==> src/rtl/if_stage_if.sv <==
// Instruction-memory fetch bus between the IF stage (master) and instruction memory (slave).
interface if_stage_if #(
  parameter int PC_W = 64
) ();
  logic            imem_req;
  logic [PC_W-1:0] imem_addr;
  logic            imem_valid;
  logic [31:0]     imem_rdata;

  modport master (output imem_req, output imem_addr, input imem_valid, input imem_rdata);
  modport slave  (input imem_req, input imem_addr, output imem_valid, output imem_rdata);
endinterface

==> src/rtl/if_stage.sv <==
// Instruction-fetch stage and IF/ID register: single outstanding fetch, one-entry hold
// buffer for responses that land during a stall, redirect with stale-response discard.
module if_stage #(
  parameter int              PC_W     = 64,
  parameter logic [PC_W-1:0] RESET_PC = {PC_W{1'b0}}
) (
  input  logic            clk,
  input  logic            rst_n,
  if_stage_if.master      imem,
  input  logic            stall,
  input  logic            branch_taken,
  input  logic [PC_W-1:0] branch_target,
  input  logic            jump,
  input  logic [PC_W-1:0] jump_target,
  output logic            if_id_valid,
  output logic [31:0]     if_id_inst,
  output logic [PC_W-1:0] if_id_pc4,
  output logic [5:0]      opcode
);

  typedef enum logic [1:0] {
    IDLE    = 2'd0,
    WAIT    = 2'd1,
    DISCARD = 2'd2
  } state_e;

  state_e          state_q, state_d;
  logic [PC_W-1:0] pc_q, pc_d;
  logic [PC_W-1:0] req_pc_q, req_pc_d;
  logic            boot_done_q;
  logic            hold_valid_q, hold_valid_d;
  logic [31:0]     hold_inst_q, hold_inst_d;
  logic [PC_W-1:0] hold_pc4_q, hold_pc4_d;
  logic            ifid_valid_q, ifid_valid_d;
  logic [31:0]     ifid_inst_q, ifid_inst_d;
  logic [PC_W-1:0] ifid_pc4_q, ifid_pc4_d;

  logic            redirect_s;
  logic [PC_W-1:0] redirect_pc_s;
  logic            advance_s;
  logic            deliver_s;
  logic            to_ifid_s;
  logic            issue_s;
  logic [PC_W-1:0] resp_pc4_s;

  // Next-state, redirect, issue and IF/ID/hold steering
  always_comb begin
    state_d      = state_q;
    pc_d         = pc_q;
    req_pc_d     = req_pc_q;
    hold_valid_d = hold_valid_q;
    hold_inst_d  = hold_inst_q;
    hold_pc4_d   = hold_pc4_q;
    ifid_valid_d = ifid_valid_q;
    ifid_inst_d  = ifid_inst_q;
    ifid_pc4_d   = ifid_pc4_q;

    // Branch from EX beats both stall and an ID-stage jump
    redirect_s    = branch_taken | (jump & ~stall);
    redirect_pc_s = branch_taken ? branch_target : jump_target;
    advance_s     = (~stall | ~ifid_valid_q) & ~redirect_s;
    deliver_s     = (state_q == WAIT) & imem.imem_valid & ~redirect_s;
    to_ifid_s     = deliver_s & advance_s & ~hold_valid_q;
    resp_pc4_s    = req_pc_q + PC_W'(4);
    issue_s       = boot_done_q & ~redirect_s & ~hold_valid_q &
                    ((state_q == IDLE) | to_ifid_s);

    imem.imem_req  = issue_s;
    imem.imem_addr = issue_s ? pc_q : {PC_W{1'b0}};

    case (state_q)
      IDLE: begin
        if (issue_s) state_d = WAIT;
        else         state_d = IDLE;
      end
      WAIT: begin
        if (redirect_s)           state_d = imem.imem_valid ? IDLE : DISCARD;
        else if (imem.imem_valid) state_d = issue_s ? WAIT : IDLE;
        else                      state_d = WAIT;
      end
      DISCARD: begin
        if (imem.imem_valid) state_d = IDLE;
        else                 state_d = DISCARD;
      end
      default: state_d = IDLE;
    endcase

    if (redirect_s) begin
      pc_d = redirect_pc_s;
    end else if (issue_s) begin
      pc_d     = pc_q + PC_W'(4);
      req_pc_d = pc_q;
    end else begin
      pc_d = pc_q;
    end

    if (redirect_s) begin
      ifid_valid_d = 1'b0;
      ifid_inst_d  = 32'h0;
      hold_valid_d = 1'b0;
      hold_inst_d  = 32'h0;
    end else begin
      // The hold buffer is older than anything arriving now, so it drains first
      if (advance_s) begin
        if (hold_valid_q) begin
          ifid_valid_d = 1'b1;
          ifid_inst_d  = hold_inst_q;
          ifid_pc4_d   = hold_pc4_q;
          hold_valid_d = 1'b0;
          hold_inst_d  = 32'h0;
        end else if (to_ifid_s) begin
          ifid_valid_d = 1'b1;
          ifid_inst_d  = imem.imem_rdata;
          ifid_pc4_d   = resp_pc4_s;
        end else begin
          ifid_valid_d = 1'b0;
          ifid_inst_d  = 32'h0;
        end
      end else begin
        ifid_valid_d = ifid_valid_q;
      end
      if (deliver_s & ~to_ifid_s) begin
        hold_valid_d = 1'b1;
        hold_inst_d  = imem.imem_rdata;
        hold_pc4_d   = resp_pc4_s;
      end else begin
        hold_pc4_d = hold_pc4_d;
      end
    end
  end

  // State, PC, hold buffer and IF/ID registers
  always_ff @(posedge clk or negedge rst_n) begin
    if (!rst_n) begin
      state_q      <= IDLE;
      pc_q         <= RESET_PC;
      req_pc_q     <= {PC_W{1'b0}};
      boot_done_q  <= 1'b0;
      hold_valid_q <= 1'b0;
      hold_inst_q  <= 32'h0;
      hold_pc4_q   <= {PC_W{1'b0}};
      ifid_valid_q <= 1'b0;
      ifid_inst_q  <= 32'h0;
      ifid_pc4_q   <= {PC_W{1'b0}};
    end else begin
      state_q      <= state_d;
      pc_q         <= pc_d;
      req_pc_q     <= req_pc_d;
      boot_done_q  <= 1'b1;
      hold_valid_q <= hold_valid_d;
      hold_inst_q  <= hold_inst_d;
      hold_pc4_q   <= hold_pc4_d;
      ifid_valid_q <= ifid_valid_d;
      ifid_inst_q  <= ifid_inst_d;
      ifid_pc4_q   <= ifid_pc4_d;
    end
  end

  assign if_id_valid = ifid_valid_q;
  assign if_id_inst  = ifid_inst_q;
  assign if_id_pc4   = ifid_pc4_q;
  assign opcode      = ifid_inst_q[31:26];

endmodule

==> src/flat_wrapper.sv <==
// flat-port wrapper written by rule: the top's interface ports become plain ports
module if_stage_flat 
#(
  parameter int              PC_W     = 64,
  parameter logic [PC_W-1:0] RESET_PC = {PC_W{1'b0}}
)
  (clk, rst_n, stall, branch_taken, branch_target, jump, jump_target, if_id_valid, if_id_inst, if_id_pc4, opcode, imem_imem_req, imem_imem_addr, imem_imem_valid, imem_imem_rdata);
  if_stage_if #(.PC_W(PC_W)) imem_i ();
  input  logic clk;
  input  logic rst_n;
  input  logic stall;
  input  logic branch_taken;
  input  logic [PC_W-1:0] branch_target;
  input  logic jump;
  input  logic [PC_W-1:0] jump_target;
  output logic if_id_valid;
  output logic [31:0] if_id_inst;
  output logic [PC_W-1:0] if_id_pc4;
  output logic [5:0] opcode;
  output wire logic [$bits(imem_i.imem_req)-1:0] imem_imem_req;
  output wire logic [$bits(imem_i.imem_addr)-1:0] imem_imem_addr;
  input wire logic [$bits(imem_i.imem_valid)-1:0] imem_imem_valid;
  input wire logic [$bits(imem_i.imem_rdata)-1:0] imem_imem_rdata;
  assign imem_imem_req = imem_i.imem_req;
  assign imem_imem_addr = imem_i.imem_addr;
  assign imem_i.imem_valid = imem_imem_valid;
  assign imem_i.imem_rdata = imem_imem_rdata;
  if_stage #(.PC_W(PC_W), .RESET_PC(RESET_PC)) u_core (.clk(clk), .rst_n(rst_n), .imem(imem_i), .stall(stall), .branch_taken(branch_taken), .branch_target(branch_target), .jump(jump), .jump_target(jump_target), .if_id_valid(if_id_valid), .if_id_inst(if_id_inst), .if_id_pc4(if_id_pc4), .opcode(opcode));
endmodule
==> config.mk <==
export PLATFORM = ihp-sg13g2
export DESIGN_NAME = if_stage_flat
export DESIGN_NICKNAME = d
export VERILOG_FILES = /design/src/rtl/if_stage_if.sv /design/src/rtl/if_stage.sv /design/src/flat_wrapper.sv
export SDC_FILE = /design/constraint.sdc
export NUM_CORES = 1
export LEC_CHECK = 0
export BUFFER_PORTS_ARGS = -buffer_cell sg13g2_buf_4
export CAP_MARGIN = 20
export CORE_UTILIZATION = 57
export CTS_BUF_LIST = sg13g2_buf_4
export DETAILED_ROUTE_END_ITERATION = 10
export GPL_TIMING_DRIVEN = 0
export HOLD_SLACK_MARGIN = 0.02
export PLACE_DENSITY = 0.83
export SLEW_MARGIN = 20
export SYNTH_ARGS = -nofsm -noshare
export SYNTH_HDL_FRONTEND = slang
export SYNTH_SLANG_ARGS = --single-unit
==> constraint.sdc <==
create_clock -name clk -period 1.9 [get_ports clk]
set_input_delay 0.19 -clock clk [delete_from_list [all_inputs] [get_ports clk]]
set_output_delay 0.19 -clock clk [all_outputs]
set_load 0.05 [all_outputs]
Word level (Yosys, flattened, before mapping). Index checks and enable logic that the tools add are counted.

Bits of input ports: 166. Register bits: 325.

Muxes and demuxes: 26. Equal/unequal tests: 2. Reduce and logical (&&, ||, !) cells: 10. Add/sub/neg operators: 2. Bitwise operators: 18.

Operators with widths (count): $mux W64 (6); $mux W32 (8); $add A64 B3 Y64 const B (2); $and A1 B1 Y1 (10); $mux W1 (8); $mux W2 (3); $pmux W2 S3 (1); $reduce_and A2 Y1 (3); $reduce_bool A2 Y1 (3); $reduce_bool A3 Y1 (2); $not A1 Y1 (5); $or A1 B1 Y1 (3); $reduce_and A3 Y1 (1); $eq A2 B1 Y1 const B (1); $eq A2 B2 Y1 const B (1); $logic_not A2 Y1 (1).

Depth between registers and ports, before layout. Gate-level depths: netlist (run 1).

Word-level depth: 13. Gate-level depth with buffers: 10.

Worst setup path after synthesis (run 1). No wires, ideal clock.

Kind: register to register. Start point: register u_core.ifid_valid_q, in the netlist u_core.if_id_valid. End point: register u_core.req_pc_q[49]. Clock period less this slack: 1.626 ns. Data arrival time: 1.504 ns. Buffers on the path: 3. Setup time: 0.122 ns. Setup slack: 0.274 ns. Cell stages (with the launch flop): 9. Cells stage by stage: dfrbpq_1 and2_1 o21ai_1 buf_1 nand2_2 buf_2 buf_1 nor2_1 a21o_1.

Cells in the longest elaborated chain, start to end: 8.

RTL lines: start, declared (RTL line if_stage.sv:34) `logic ifid_valid_q, ifid_valid_d;`; start signal, assigned (RTL line if_stage.sv:153) `ifid_valid_q <= ifid_valid_d;`; $not A1 Y1 (RTL line if_stage.sv:61) `advance_s = (~stall | ~ifid_valid_q) & ~redirect_s;`; $or A1 B1 Y1 (RTL line if_stage.sv:61); $and A1 B1 Y1 (RTL line if_stage.sv:61); $and A1 B1 Y1 (2 in a row) (RTL line if_stage.sv:63) `to_ifid_s = deliver_s & advance_s & ~hold_valid_q;`; $or A1 B1 Y1 (RTL line if_stage.sv:66) `((state_q == IDLE) | to_ifid_s);`; $and A1 B1 Y1 (RTL line if_stage.sv:65) `issue_s = boot_done_q & ~redirect_s & ~hold_valid_q &`; $reduce_and A2 Y1 (no source line); end signal, assigned (RTL line if_stage.sv:137) `req_pc_q <= {PC_W{1'b0}};`; end signal, assigned (RTL line if_stage.sv:148) `req_pc_q <= req_pc_d;`; end, declared (RTL line if_stage.sv:29) `logic [PC_W-1:0] req_pc_q, req_pc_d;`.

Every way passes these cells. A chain may end at the register's enable or synchronous reset.

Worst setup path in the final report (run 1).
Start point: register u_core.state_q[1]. End point: output port imem_imem_addr[2].

Cells in the longest elaborated chain, start to end: 8. Elaborated cells on any way between the ends: 9. Classes of those cells: 1 x eq/ne; 1 x mux; 6 x bitwise; 1 x reduce/logical.

RTL lines: start, declared (RTL line if_stage.sv:27) `state_e state_q, state_d;`; start signal, assigned (RTL line if_stage.sv:146) `state_q <= state_d;`; $eq A2 B1 Y1 (RTL line if_stage.sv:62) `deliver_s = (state_q == WAIT) & imem.imem_valid & ~redirect_s;`; $and A1 B1 Y1 (2 in a row) (RTL line if_stage.sv:62); $and A1 B1 Y1 (2 in a row) (RTL line if_stage.sv:63); $or A1 B1 Y1 (*) (RTL line if_stage.sv:66); $and A1 B1 Y1 (*) (RTL line if_stage.sv:65); $mux W64 (*) (RTL line if_stage.sv:69) `imem.imem_addr = issue_s ? pc_q : {PC_W{1'b0}};`; end, declared (RTL line flat_wrapper.sv:21) `output wire logic [$bits(imem_i.imem_addr)-1:0] imem_imem_addr;`.

Every way passes the cells marked *; elsewhere a longest branch is shown, timed or not.

==> results of run 1 <==
## per-layer routing
metal | vias up | track usage (%)
Metal3 | 1081 | 22.11
Metal2 | 7772 | 36.92
Metal1 | 7723 | -
Metal4 | 31 | 1.737
Metal5 | - | 0
## metrics by stage
stage | util [%] | hold WS [ns]
2_1_floorplan | - | 0.2427
3_3_place_gp | 66.99 | 0.2707
3_5_place_dp | 69.26 | 0.2760
4_1_cts | 75.89 | 0.03160
5_1_grt | 77.81 | 0.02289
6_report | 77.81 | 0.05706
## critical path, delay by kind of cell (launching register included)
| kind | cells | cell delay, ns |
|---|---|---|
| and+or+nand+nor | 3 | 0.50 |
| DFF | 1 | 0.18 |
| buffers and inverters | 7 | 0.67 |
## cell families after synthesis
| kind of cell | share of synthesized area (%) |
|---|---|
| simple gates | 16.47 |
| xor+xnor | 5.355 |
| buf+inv | 5.044 |
| mux | 4.442 |
| compound gates | 15.27 |
| flops | 53.39 |
| other cells | 0.02434 |
## final cells by class
| cell class | instances | area, sq um |
|---|---|---|
| Inverter | 56 | 310.3 |
| Tie cell | 1 | 7.258 |
| Buffer | 149 | 1482 |
| Sequential cell | 325 | 15930 |
| Timing Repair Buffer | 661 | 8720 |
| Clock inverter | 26 | 172.4 |
| Multi-Input combinational cell | 1181 | 12680 |
| Fill cell | 1966 | 11470 |
| Clock buffer | 65 | 943.5 |
## cells in the final DEF (no fill, tap or decap), types with 10 or more instances in the layout
cell | synthesis | routed
nor2_2 | 0 | 10
buf_2 | 26 | 36
xor2_1 | 42 | 42
nor4_1 | 25 | 16
o21ai_1 | 218 | 218
dlygate4sd3_1 | 0 | 39
buf_1 | 122 | 369
a21oi_1 | 70 | 70
buf_8 | 2 | 73
nor3_1 | 38 | 31
mux2_1 | 73 | 73
a22oi_1 | 67 | 67
inv_1 | 55 | 70
xnor2_1 | 68 | 68
dfrbpq_1 | 325 | 322
buf_16 | 0 | 19
and2_1 | 66 | 12
and4_1 | 11 | 11
nand3_1 | 42 | 42
and3_1 | 24 | 24
and2_2 | 0 | 54
nand2_1 | 175 | 175
nand4_1 | 33 | 33
a21o_1 | 91 | 91
nor2_1 | 91 | 81
nor3_2 | 3 | 10
buf_4 | 2 | 339
nor4_2 | 8 | 17
## sequential cells by signal (all words and copies together) (netlist names)
name / count
u_core.hold_pc4_q: 64
u_core.if_id_pc4: 64
u_core.pc_q: 64
u_core.req_pc_q: 64
u_core.hold_inst_q: 32
u_core.if_id_inst: 32
u_core.state_q: 2
u_core.boot_done_q: 1
u_core.hold_valid_q: 1
u_core.if_id_valid: 1
## what timing repair did
| action | CTS | global route |
|---|---|---|
| hold endpoints to repair | 66 | 3 |
| hold buffers | 36 | 3 |
| gates resized for setup | 173 | 78 |
| endpoints found under the setup margin | 190 | 198 |
| pin swaps | 18 | 21 |
| setup buffers | 76 | 63 |
## power breakdown
part | internal (mW) | switching [mW]
registers | 11.0 | 0.689
clock network | 1.32 | 1.67
logic | 1.73 | 2.35
total | 14.1 | 4.70
## worst paths after layout
check / startpoint / endpoint / slack (ns) / cells after the start
min reg2reg: u_core.hold_pc4_q[28] / u_core.hold_pc4_q[28] / 0.29 / 2
max reg2reg: u_core.state_q[1] / u_core.req_pc_q[54] / -0.02 / 18
min in group asynchronous: rst_n / u_core.pc_q[43] / 0.34 / 3
max: u_core.state_q[1] / imem_imem_addr[2] / -0.05 / 10
min: branch_target[28] / u_core.pc_q[28] / 0.06 / 4
max in group asynchronous: rst_n / u_core.req_pc_q[26] / 0.81 / 6
==> summary.log, run 1 <==
qor: synthesis.yosys_most_used_dff dfrbpq_1
qor: sta.drv_fanout 0
qor: placement.dp.final_hpwl 62220 um
qor: worst_setup_path.cpMostUsedCell buf_1
qor: placement.preCtsSetupSlack -0.5229 ns
qor: route.wl_metal2 39310 um
qor: synthesis.post_synth_most_frequent_cells dfrbpq_1, o21ai_1, nand2_1
qor: placement.numPortBuffers 332
qor: placement.placed_cell_area 35820 sq um
qor: clock_tree.cts_buffer_depth 3
qor: synthesis.ys_seq_area_share 53.39%
qor: worst_setup_path.critPathKind flop to output port
qor: power.finalPower 18.79 mW
qor: clock_tree.clkTransAtPathRegs 0.05 ns
qor: synthesis.ys.warnings.count 1
qor: synthesis.largest_area_contributor_in_the_synthesized_netlist dfrbpq_1
qor: global_route.grt_pass1_vias 15909
qor: floorplan.std_cell_rows 60
qor: sta.postLayoutSetupSlackWorst -0.04956 ns
qor: sta.final.period_utilization 102.6%
qor: sta.timing.final.crit_period 1.950 ns
qor: status.result_of_the_run finished with violations
qor: worst_hold_path.min-delay-path-class input port to flop
qor: floorplan.io-pin-count 334
qor: power.irDropWorstVdd 0.01205 V
qor: status.violated_checks negative setup slack
qor: sta.setup_total_negative_slack -0.7324 ns
qor: clock_tree.number_of_cts_inserted_buffers 64
qor: sta.hold_viol_final 0
qor: route.avgViaCountPerCell 6.740
qor: sta.report.final.slew_viol_count 0
qor: power.static-leakage-power 1089 nW
qor: power.powerDensity 466.9 nW/um^2
qor: cells_and_area.finalNetCount 2605
qor: sta.clock-skew-final 0.02161 ns
qor: worst_setup_path.cp_data_required_time 1.71 ns
qor: synthesis.syn_area_per_cell 17.39 sq um
qor: floorplan.initial_utilization 57.67%
qor: worst_setup_path.worst_setup_path_end_kind output port
qor: clock_tree.tritoncts done
qor: worst_setup_path.crit_start_category flop
qor: floorplan.vertical_extent_of_the_die 263.7 um
qor: floorplan.core_area 51710 sq um
qor: synthesis.synthCells 1715
qor: clock_tree.htree_levels 3
qor: synthesis.yosys_register_bits 325
qor: route.drt.antenna.violating_nets 0
qor: cells_and_area.insertedDiodeCount 0
qor: sta.tightest_slew 0.3891 ns
qor: global_route.grt_pass1_wl 118600 um
qor: route.router_iterations_before_antenna_repair 5
qor: floorplan.tap_cell_instance_count 0
qor: synthesis.synth.top_cells.by_area dfrbpq_1, o21ai_1, mux2_1
qor: route.wl_per_cell 34.20 um
qor: worst_setup_path.crit_arrival 1.76 ns
qor: clock_tree.clkLatencyLatePin 0.41 ns
qor: route.metal3WireLength 35220 um
qor: global_route.grt_overflow 0
qor: worst_setup_path.path_max_fanout 7
qor: placement.post-place-cells 2209
qor: synthesis.netlist.area_leader.share 53.39%
qor: sta.setup_viol 46
qor: route.highest_metal_layer_with_signal_wires Metal5
qor: worst_setup_path.worstPathCellList buf_1 -> nor4_2 -> nand2_2 -> buf_2 -> inv_4 -> buf_1 -> buf_1 -> buf_1 -> and2_2 -> buf_8
qor: sta.slew_limit_headroom 84.48%
qor: placement.routability_congestion 0.5995
qor: floorplan.fp.dieArea 69550 sq um
qor: worst_setup_path.critical-path-slowest-cell nor4_2
qor: synthesis.yosys.cell_types.count 34
qor: route.routed-via-count 16607
qor: cells_and_area.areaGrowthSynthToFinish 34.93%
qor: cells_and_area.final-instance-count-excl-fill 2464
qor: global_route.antenna_found_initial 0
qor: cells_and_area.post_route_cells_drive_above_1_share 23.34%
qor: flow_run.maxCapViolCount 0
qor: synthesis.yosys.cell_count.top_type dfrbpq_1
qor: floorplan.die_width 263.7 um
qor: global_route.grt_max_degree 11
qor: clock_tree.cts_root_buf buf_4
qor: route.detailedRoute.firstIterationViolations 1306
qor: route.finalWirelength 84260 um
qor: cells_and_area.fin_area 40240 sq um
qor: sta.timing.fmax 512.9 MHz
qor: synthesis.synthesis.nets 1881
qor: sta.rsz0062_at_grt yes
qor: synthesis.syn_area 29820 sq um
qor: global_route.grt.total_usage 14.78%
qor: clock_tree.cts_num_sinks 325
qor: route.metal4_wirelength 9531 um
qor: worst_setup_path.max_stage_delay 0.25 ns
qor: route.remaining_drc_errors 0
No activity file was read; power rests on OpenSTA's default activity.
==> run 2, diff against run 1 <==
Settings changed: CORE_ASPECT_RATIO set to 0.75.
==> summary.log, run 2 (same netlist as run 1, synthesis figures left out) <==
qor: status.result_of_the_run finished with violations
qor: status.violated_checks negative setup slack
qor: power.irDropWorstVdd 0.005965 V
qor: route.router_iterations_before_antenna_repair 7
qor: floorplan.fp.dieArea 69720 sq um
qor: cells_and_area.finalNetCount 2637
qor: cells_and_area.areaGrowthSynthToFinish 35.66%
qor: clock_tree.cts_buffer_depth 3
qor: power.static-leakage-power 1103 nW
qor: global_route.grt_pass1_wl 122900 um
qor: cells_and_area.layout_commonest_cell buf_1
qor: power.p_sw_share 25.48%
qor: sta.rsz0062_at_grt yes
qor: worst_setup_path.reg2reg_slack -0.005 ns
qor: power.net_switching_power 4.815 mW
qor: route.metal3WireLength 37610 um
qor: worst_setup_path.crit_start_category flop
qor: cells_and_area.fin_area 40460 sq um
qor: route.remaining_drc_errors 0
qor: clock_tree.cts_root_buf buf_4
qor: placement.numPortBuffers 332
qor: worst_setup_path.path_max_fanout 8
qor: global_route.grt_overflow 0
qor: power.power.sequential.fraction 62.1%
qor: sta.final.period_utilization 100.3%
qor: worst_hold_path.min-delay-path-class input port to flop
qor: cells_and_area.final_core_util 78.10%
qor: route.metal4_wirelength 7870 um
qor: route.wl_per_cell 34.56 um
qor: sta.drv_fanout 0
qor: floorplan.initial_utilization 57.57%
qor: flow_run.maxCapViolCount 0
qor: global_route.grt.total_usage 15.21%
qor: worst_setup_path.rr_startpoint u_core.req_pc_q[3]
qor: power.cell_internal_pwr 14.09 mW
qor: floorplan.std_cell_rows 52
qor: power.p_comb_share 22.0%
qor: worst_setup_path.regToRegEndpoint u_core.if_id_pc4[21]
qor: placement.placed_cell_area 35820 sq um
qor: worst_hold_path.worst_hold_startpoint jump_target[7]
qor: sta.slew_limit_headroom 82.11%
qor: clock_tree.htree_levels 3
qor: clock_tree.clkLatencyLatePin 0.42 ns
qor: route.drt.antenna.violating_nets 0
qor: clock_tree.cts_num_sinks 325
qor: sta.timing.fmax 524.8 MHz
qor: sta.report.final.slew_viol_count 0
qor: sta.timing.final.crit_period 1.905 ns
qor: placement.dp.final_hpwl 62870 um
qor: worst_hold_path.holdPathStages 4
qor: power.power.clock.fraction 15.9%
qor: cells_and_area.insertedDiodeCount 0
qor: sta.setup_viol 1
qor: cells_and_area.post_route_cells_drive_above_1_share 22.35%
qor: route.highest_metal_layer_with_signal_wires Metal5
qor: power.powerDensity 467.2 nW/um^2
qor: worst_setup_path.worst_r2r_path_depth 12
qor: cells_and_area.final-instance-count-excl-fill 2501
qor: worst_setup_path.worst_setup_path_end_kind flop
qor: sta.hold_viol_final 0
qor: placement.routability_congestion 0.5979
qor: cells_and_area.most-common-layout-cells buf_1, buf_4, dfrbpq_1, o21ai_1, nand2_1
qor: sta.fin_worst_hold_slack 0.04599 ns
qor: global_route.grt_pass1_vias 16488
qor: clock_tree.number_of_cts_inserted_buffers 62
qor: power.finalPower 18.90 mW
qor: floorplan.tap_cell_instance_count 0
qor: placement.post-place-cells 2210
qor: sta.postLayoutSetupSlackWorst -0.005452 ns
qor: worst_hold_path.worst_hold_path.endpoint u_core.pc_q[7]
qor: global_route.antenna_found_initial 0
qor: global_route.grt_max_degree 9
qor: worst_setup_path.crit_arrival 2.18 ns
qor: floorplan.vertical_extent_of_the_die 233.1 um
qor: worst_setup_path.critPathKind flop to flop
qor: worst_setup_path.cp_data_required_time 2.18 ns
qor: sta.tightest_slew 0.4487 ns
qor: clock_tree.tritoncts done
qor: route.finalWirelength 86440 um
qor: clock_tree.clkTransAtPathRegs 0.05 ns
qor: route.wl_metal2 40780 um
qor: floorplan.die_width 299.1 um
qor: sta.clock-skew-final 0.02334 ns
qor: route.detailedRoute.firstIterationViolations 1392
qor: floorplan.core_area 51800 sq um
qor: route.routed-via-count 16734
qor: worst_setup_path.critical_path.startpoint u_core.req_pc_q[3]
qor: cells_and_area.n_fill_cell 1855
qor: floorplan.io-pin-count 334
qor: route.avgViaCountPerCell 6.691
[run 2: layout make-up]
type / count / area, sq um / area share [%]
inverter: 56 / 310.3 / 0.7669
timing repair buffer: 698 / 9034 / 22.33
sequential: 325 / 15920 / 39.36
clock buffer: 65 / 943.5 / 2.332
multi-input combinational: 1181 / 12670 / 31.32
clock inverter: 29 / 165.1 / 0.4081
buffer: 146 / 1403 / 3.467
tie: 1 / 7.258 / 0.01794
[run 2: per-layer routing]
layer   global-route usage, %  up-vias
Metal5                      0        -
Metal2                  36.10     7957
Metal1                      -     7761
Metal4                  1.800       34
Metal3                  24.26      982
[run 2: worst max-delay path, cell delays in order, from the launching register on]
cell and delay [ns]:
dfrbpq_1 0.22, buf_8 0.11, nand4_1 0.18, buf_4 0.15, or4_1 0.24, buf_8 0.12, buf_2 0.10, buf_8 0.10
nor3_1 0.13, xor2_1 0.14, buf_2 0.12, nor2_1 0.05, o21ai_1 0.10
[run 2: metrics by stage]
stage	TNS (ns)	setup WS (ns)
floorplan	0	0.2739
global placement	-151.06	-0.6145
detailed placement	-61.07	-0.5477
CTS	-5.608	-0.1267
global route	-3.079	-0.08199
finish	-0.005452	-0.005452
[run 2: power groups by stage]
| stage | logic (mW) | clock network, mW | registers [mW] |
|---|---|---|---|
| floorplan | 1.41 | 0 | 12.4 |
| global placement | 3.57 | 0 | 11.8 |
| global route | 4.40 | 3.22 | 11.8 |
| finish | 4.15 | 3.01 | 11.7 |
| CTS | 4.00 | 2.91 | 11.7 |
| detailed placement | 3.73 | 0 | 11.8 |
[run 2: repair_timing]
action,4_1_cts,5_1_grt
setup endpoints to repair,197,198
resized for setup,176,50
pin swaps,17,23
endpoints found under the hold margin,67,16
setup buffers,97,44
hold buffers,38,27
[run 2: how the worst max path moves through the flow]
stage                      endpoint  slack, ns
2_1_floorplan   u_core.req_pc_q[49]       0.27
3_3_place_gp        u_core.pc_q[49]      -0.61
3_5_place_dp     imem_imem_addr[53]      -0.55
4_1_cts          imem_imem_addr[35]      -0.13
5_1_grt          imem_imem_addr[32]      -0.08
6_report       u_core.if_id_pc4[21]     -0.005
==> run 3, diff against run 2 <==
Settings changed: SETUP_SLACK_MARGIN set to 0.02.
==> summary.log, run 3 (same netlist as run 1, synthesis figures left out) <==
qor: floorplan.vertical_extent_of_the_die 233.1 um
qor: global_route.grt_overflow 0
qor: worst_setup_path.cpMostUsedCell buf_16
qor: clock_tree.htree_levels 3
qor: worst_setup_path.critical_path_buf_inv_count 7
qor: cells_and_area.insertedDiodeCount 0
qor: sta.drv_fanout 0
qor: route.router_iterations_before_antenna_repair 5
qor: clock_tree.cts_num_sinks 325
qor: sta.rsz0062_at_grt yes
qor: global_route.grt_max_degree 9
qor: global_route.antenna_found_initial 0
qor: route.remaining_drc_errors 0
qor: cells_and_area.post_route_cells_drive_above_1_share 22.51%
qor: sta.hold_viol_final 0
qor: worst_setup_path.worst_setup_path_end_kind output port
qor: placement.routability_congestion 0.5979
qor: clock_tree.number_of_cts_inserted_buffers 62
qor: placement.dp.final_hpwl 62870 um
qor: cells_and_area.layout_commonest_cell buf_1
qor: sta.timing.fmax 497.3 MHz
qor: floorplan.io-pin-count 334
qor: global_route.grt_pass1_wl 122600 um
qor: cells_and_area.fin_area 40790 sq um
qor: floorplan.fp.dieArea 69720 sq um
qor: floorplan.die_width 299.1 um
qor: route.wl_metal2 41170 um
qor: worst_hold_path.min-delay-path-class input port to flop
qor: cells_and_area.most-common-layout-cells buf_1, buf_4, dfrbpq_1, o21ai_1, nand2_1
qor: worst_setup_path.max_stage_delay 0.21 ns
qor: sta.slew_limit_headroom 81.65%
qor: worst_setup_path.crit_family buffers and inverters
qor: worst_setup_path.critPathKind flop to output port
qor: sta.report.final.slew_viol_count 0
qor: worst_setup_path.crit_arrival 1.82 ns
qor: cells_and_area.areaGrowthSynthToFinish 36.77%
qor: floorplan.std_cell_rows 52
qor: floorplan.initial_utilization 57.57%
qor: global_route.grt_pass1_vias 16499
qor: route.wl_per_cell 35.19 um
qor: sta.clock-skew-final 0.03082 ns
qor: status.result_of_the_run finished with violations
qor: sta.setup_viol 52
qor: flow_run.maxCapViolCount 0
qor: worst_setup_path.reg2reg_slack 0 ns
qor: sta.postLayoutSetupSlackWorst -0.1110 ns
qor: clock_tree.clkLatencyLatePin 0.44 ns
qor: floorplan.tap_cell_instance_count 0
qor: worst_setup_path.critical-path-slowest-cell dfrbpq_1
qor: worst_setup_path.crit_start_category flop
qor: route.drt.antenna.violating_nets 0
qor: placement.numPortBuffers 332
qor: sta.tightest_slew 0.4602 ns
qor: sta.fin_worst_hold_slack 0.04523 ns
qor: worst_setup_path.path_max_fanout 8
qor: power.powerDensity 465.0 nW/um^2
qor: global_route.grt.total_usage 15.16%
qor: route.finalWirelength 88640 um
qor: sta.timing.final.crit_period 2.011 ns
qor: clock_tree.clkTransAtPathRegs 0.05 ns
qor: power.static-leakage-power 1097 nW
qor: worst_setup_path.cp_data_required_time 1.71 ns
qor: sta.final.period_utilization 105.8%
qor: clock_tree.tritoncts done
qor: route.detailedRoute.firstIterationViolations 1481
qor: worst_setup_path.worstPathCellList and2_2 -> o21ai_1 -> buf_4 -> nand2_2 -> inv_4 -> buf_8 -> buf_16 -> buf_16 -> buf_16 -> and2_2 -> buf_8
qor: clock_tree.cts_buffer_depth 3
qor: route.metal4_wirelength 9005 um
qor: floorplan.core_area 51800 sq um
qor: cells_and_area.final_core_util 78.74%
qor: status.violated_checks negative setup slack
qor: route.avgViaCountPerCell 6.753
qor: placement.placed_cell_area 35820 sq um
qor: cells_and_area.finalNetCount 2655
qor: clock_tree.cts_root_buf buf_4
qor: route.routed-via-count 17010
qor: power.irDropWorstVdd 0.01407 V
qor: placement.preCtsSetupSlack -0.5477 ns
qor: route.metal3WireLength 38240 um
## run 3: layout make-up
cell class | instances | area (sq um)
timing repair buffer | 717 | 9330
fill | 1810 | 11010
inverter | 56 | 310.3
sequential | 325 | 15930
clock inverter | 29 | 165.1
tie | 1 | 7.258
multi-input combinational | 1181 | 12680
buffer | 145 | 1424
clock buffer | 65 | 943.5
## run 3: layer usage
layer / vias up / share of wire, % / GRT usage [%]
Metal5: - / 0.26 / 0
Metal4: 31 / 10 / 1.843
Metal3: 1130 / 43 / 24.25
Metal2: 8045 / 46 / 35.86
Metal1: 7804 / - / -
## run 3: what timing repair did
| action | CTS | global route |
|---|---|---|
| endpoints found under the hold margin | 67 | 17 |
| endpoints found under the setup margin | 210 | 220 |
| gates cloned | 0 | 0 |
| resized for setup | 180 | 62 |
| hold buffers | 38 | 32 |
| setup buffers | 97 | 60 |
| pin swaps | 17 | 21 |
## run 3: path summary, 6_finish.rpt
path | from | to | cells past startpoint
worst max-delay path | u_core.if_id_valid | imem_imem_addr[32] | 11
worst min-delay path | jump_target[49] | u_core.pc_q[49] | 4
worst max register to register | u_core.req_pc_q[3] | u_core.if_id_pc4[22] | 12
worst min register to register | u_core.if_id_pc4[35] | u_core.if_id_pc4[35] | 2
max in group asynchronous | rst_n | u_core.req_pc_q[53] | 5
min in group asynchronous | rst_n | u_core.hold_pc4_q[19] | 3
## run 3: worst register-to-register path, stage by stage, from the launching register on
cell and delay (ns):
dfrbpq_1 0.21, buf_8 0.10, nand4_1 0.15, buf_2 0.16, or4_1 0.22, buf_4 0.12
buf_2 0.11, buf_4 0.12, nor3_1 0.16, xnor2_1 0.13, buf_2 0.12, nor2_1 0.06
o21ai_1 0.11
## run 3: per-stage QoR
step | power, mW | cells | setup TNS (ns)
2_1_floorplan | 13.80 | 1715 | 0
3_3_place_gp | 15.37 | 2047 | -151.06
3_5_place_dp | 15.54 | 2210 | -61.07
4_1_cts | 18.60 | 2436 | -5.601
5_1_grt | 19.50 | 2519 | -12.51
6_report | 18.97 | 2519 | -3.413
## run 3: power breakdown
group	total (mW)	switching [mW]	internal, mW
Combinational	4.18	2.41	1.77
Clock	3.02	1.71	1.31
Sequential	11.8	0.734	11.0
Total	19.0	4.85	14.1
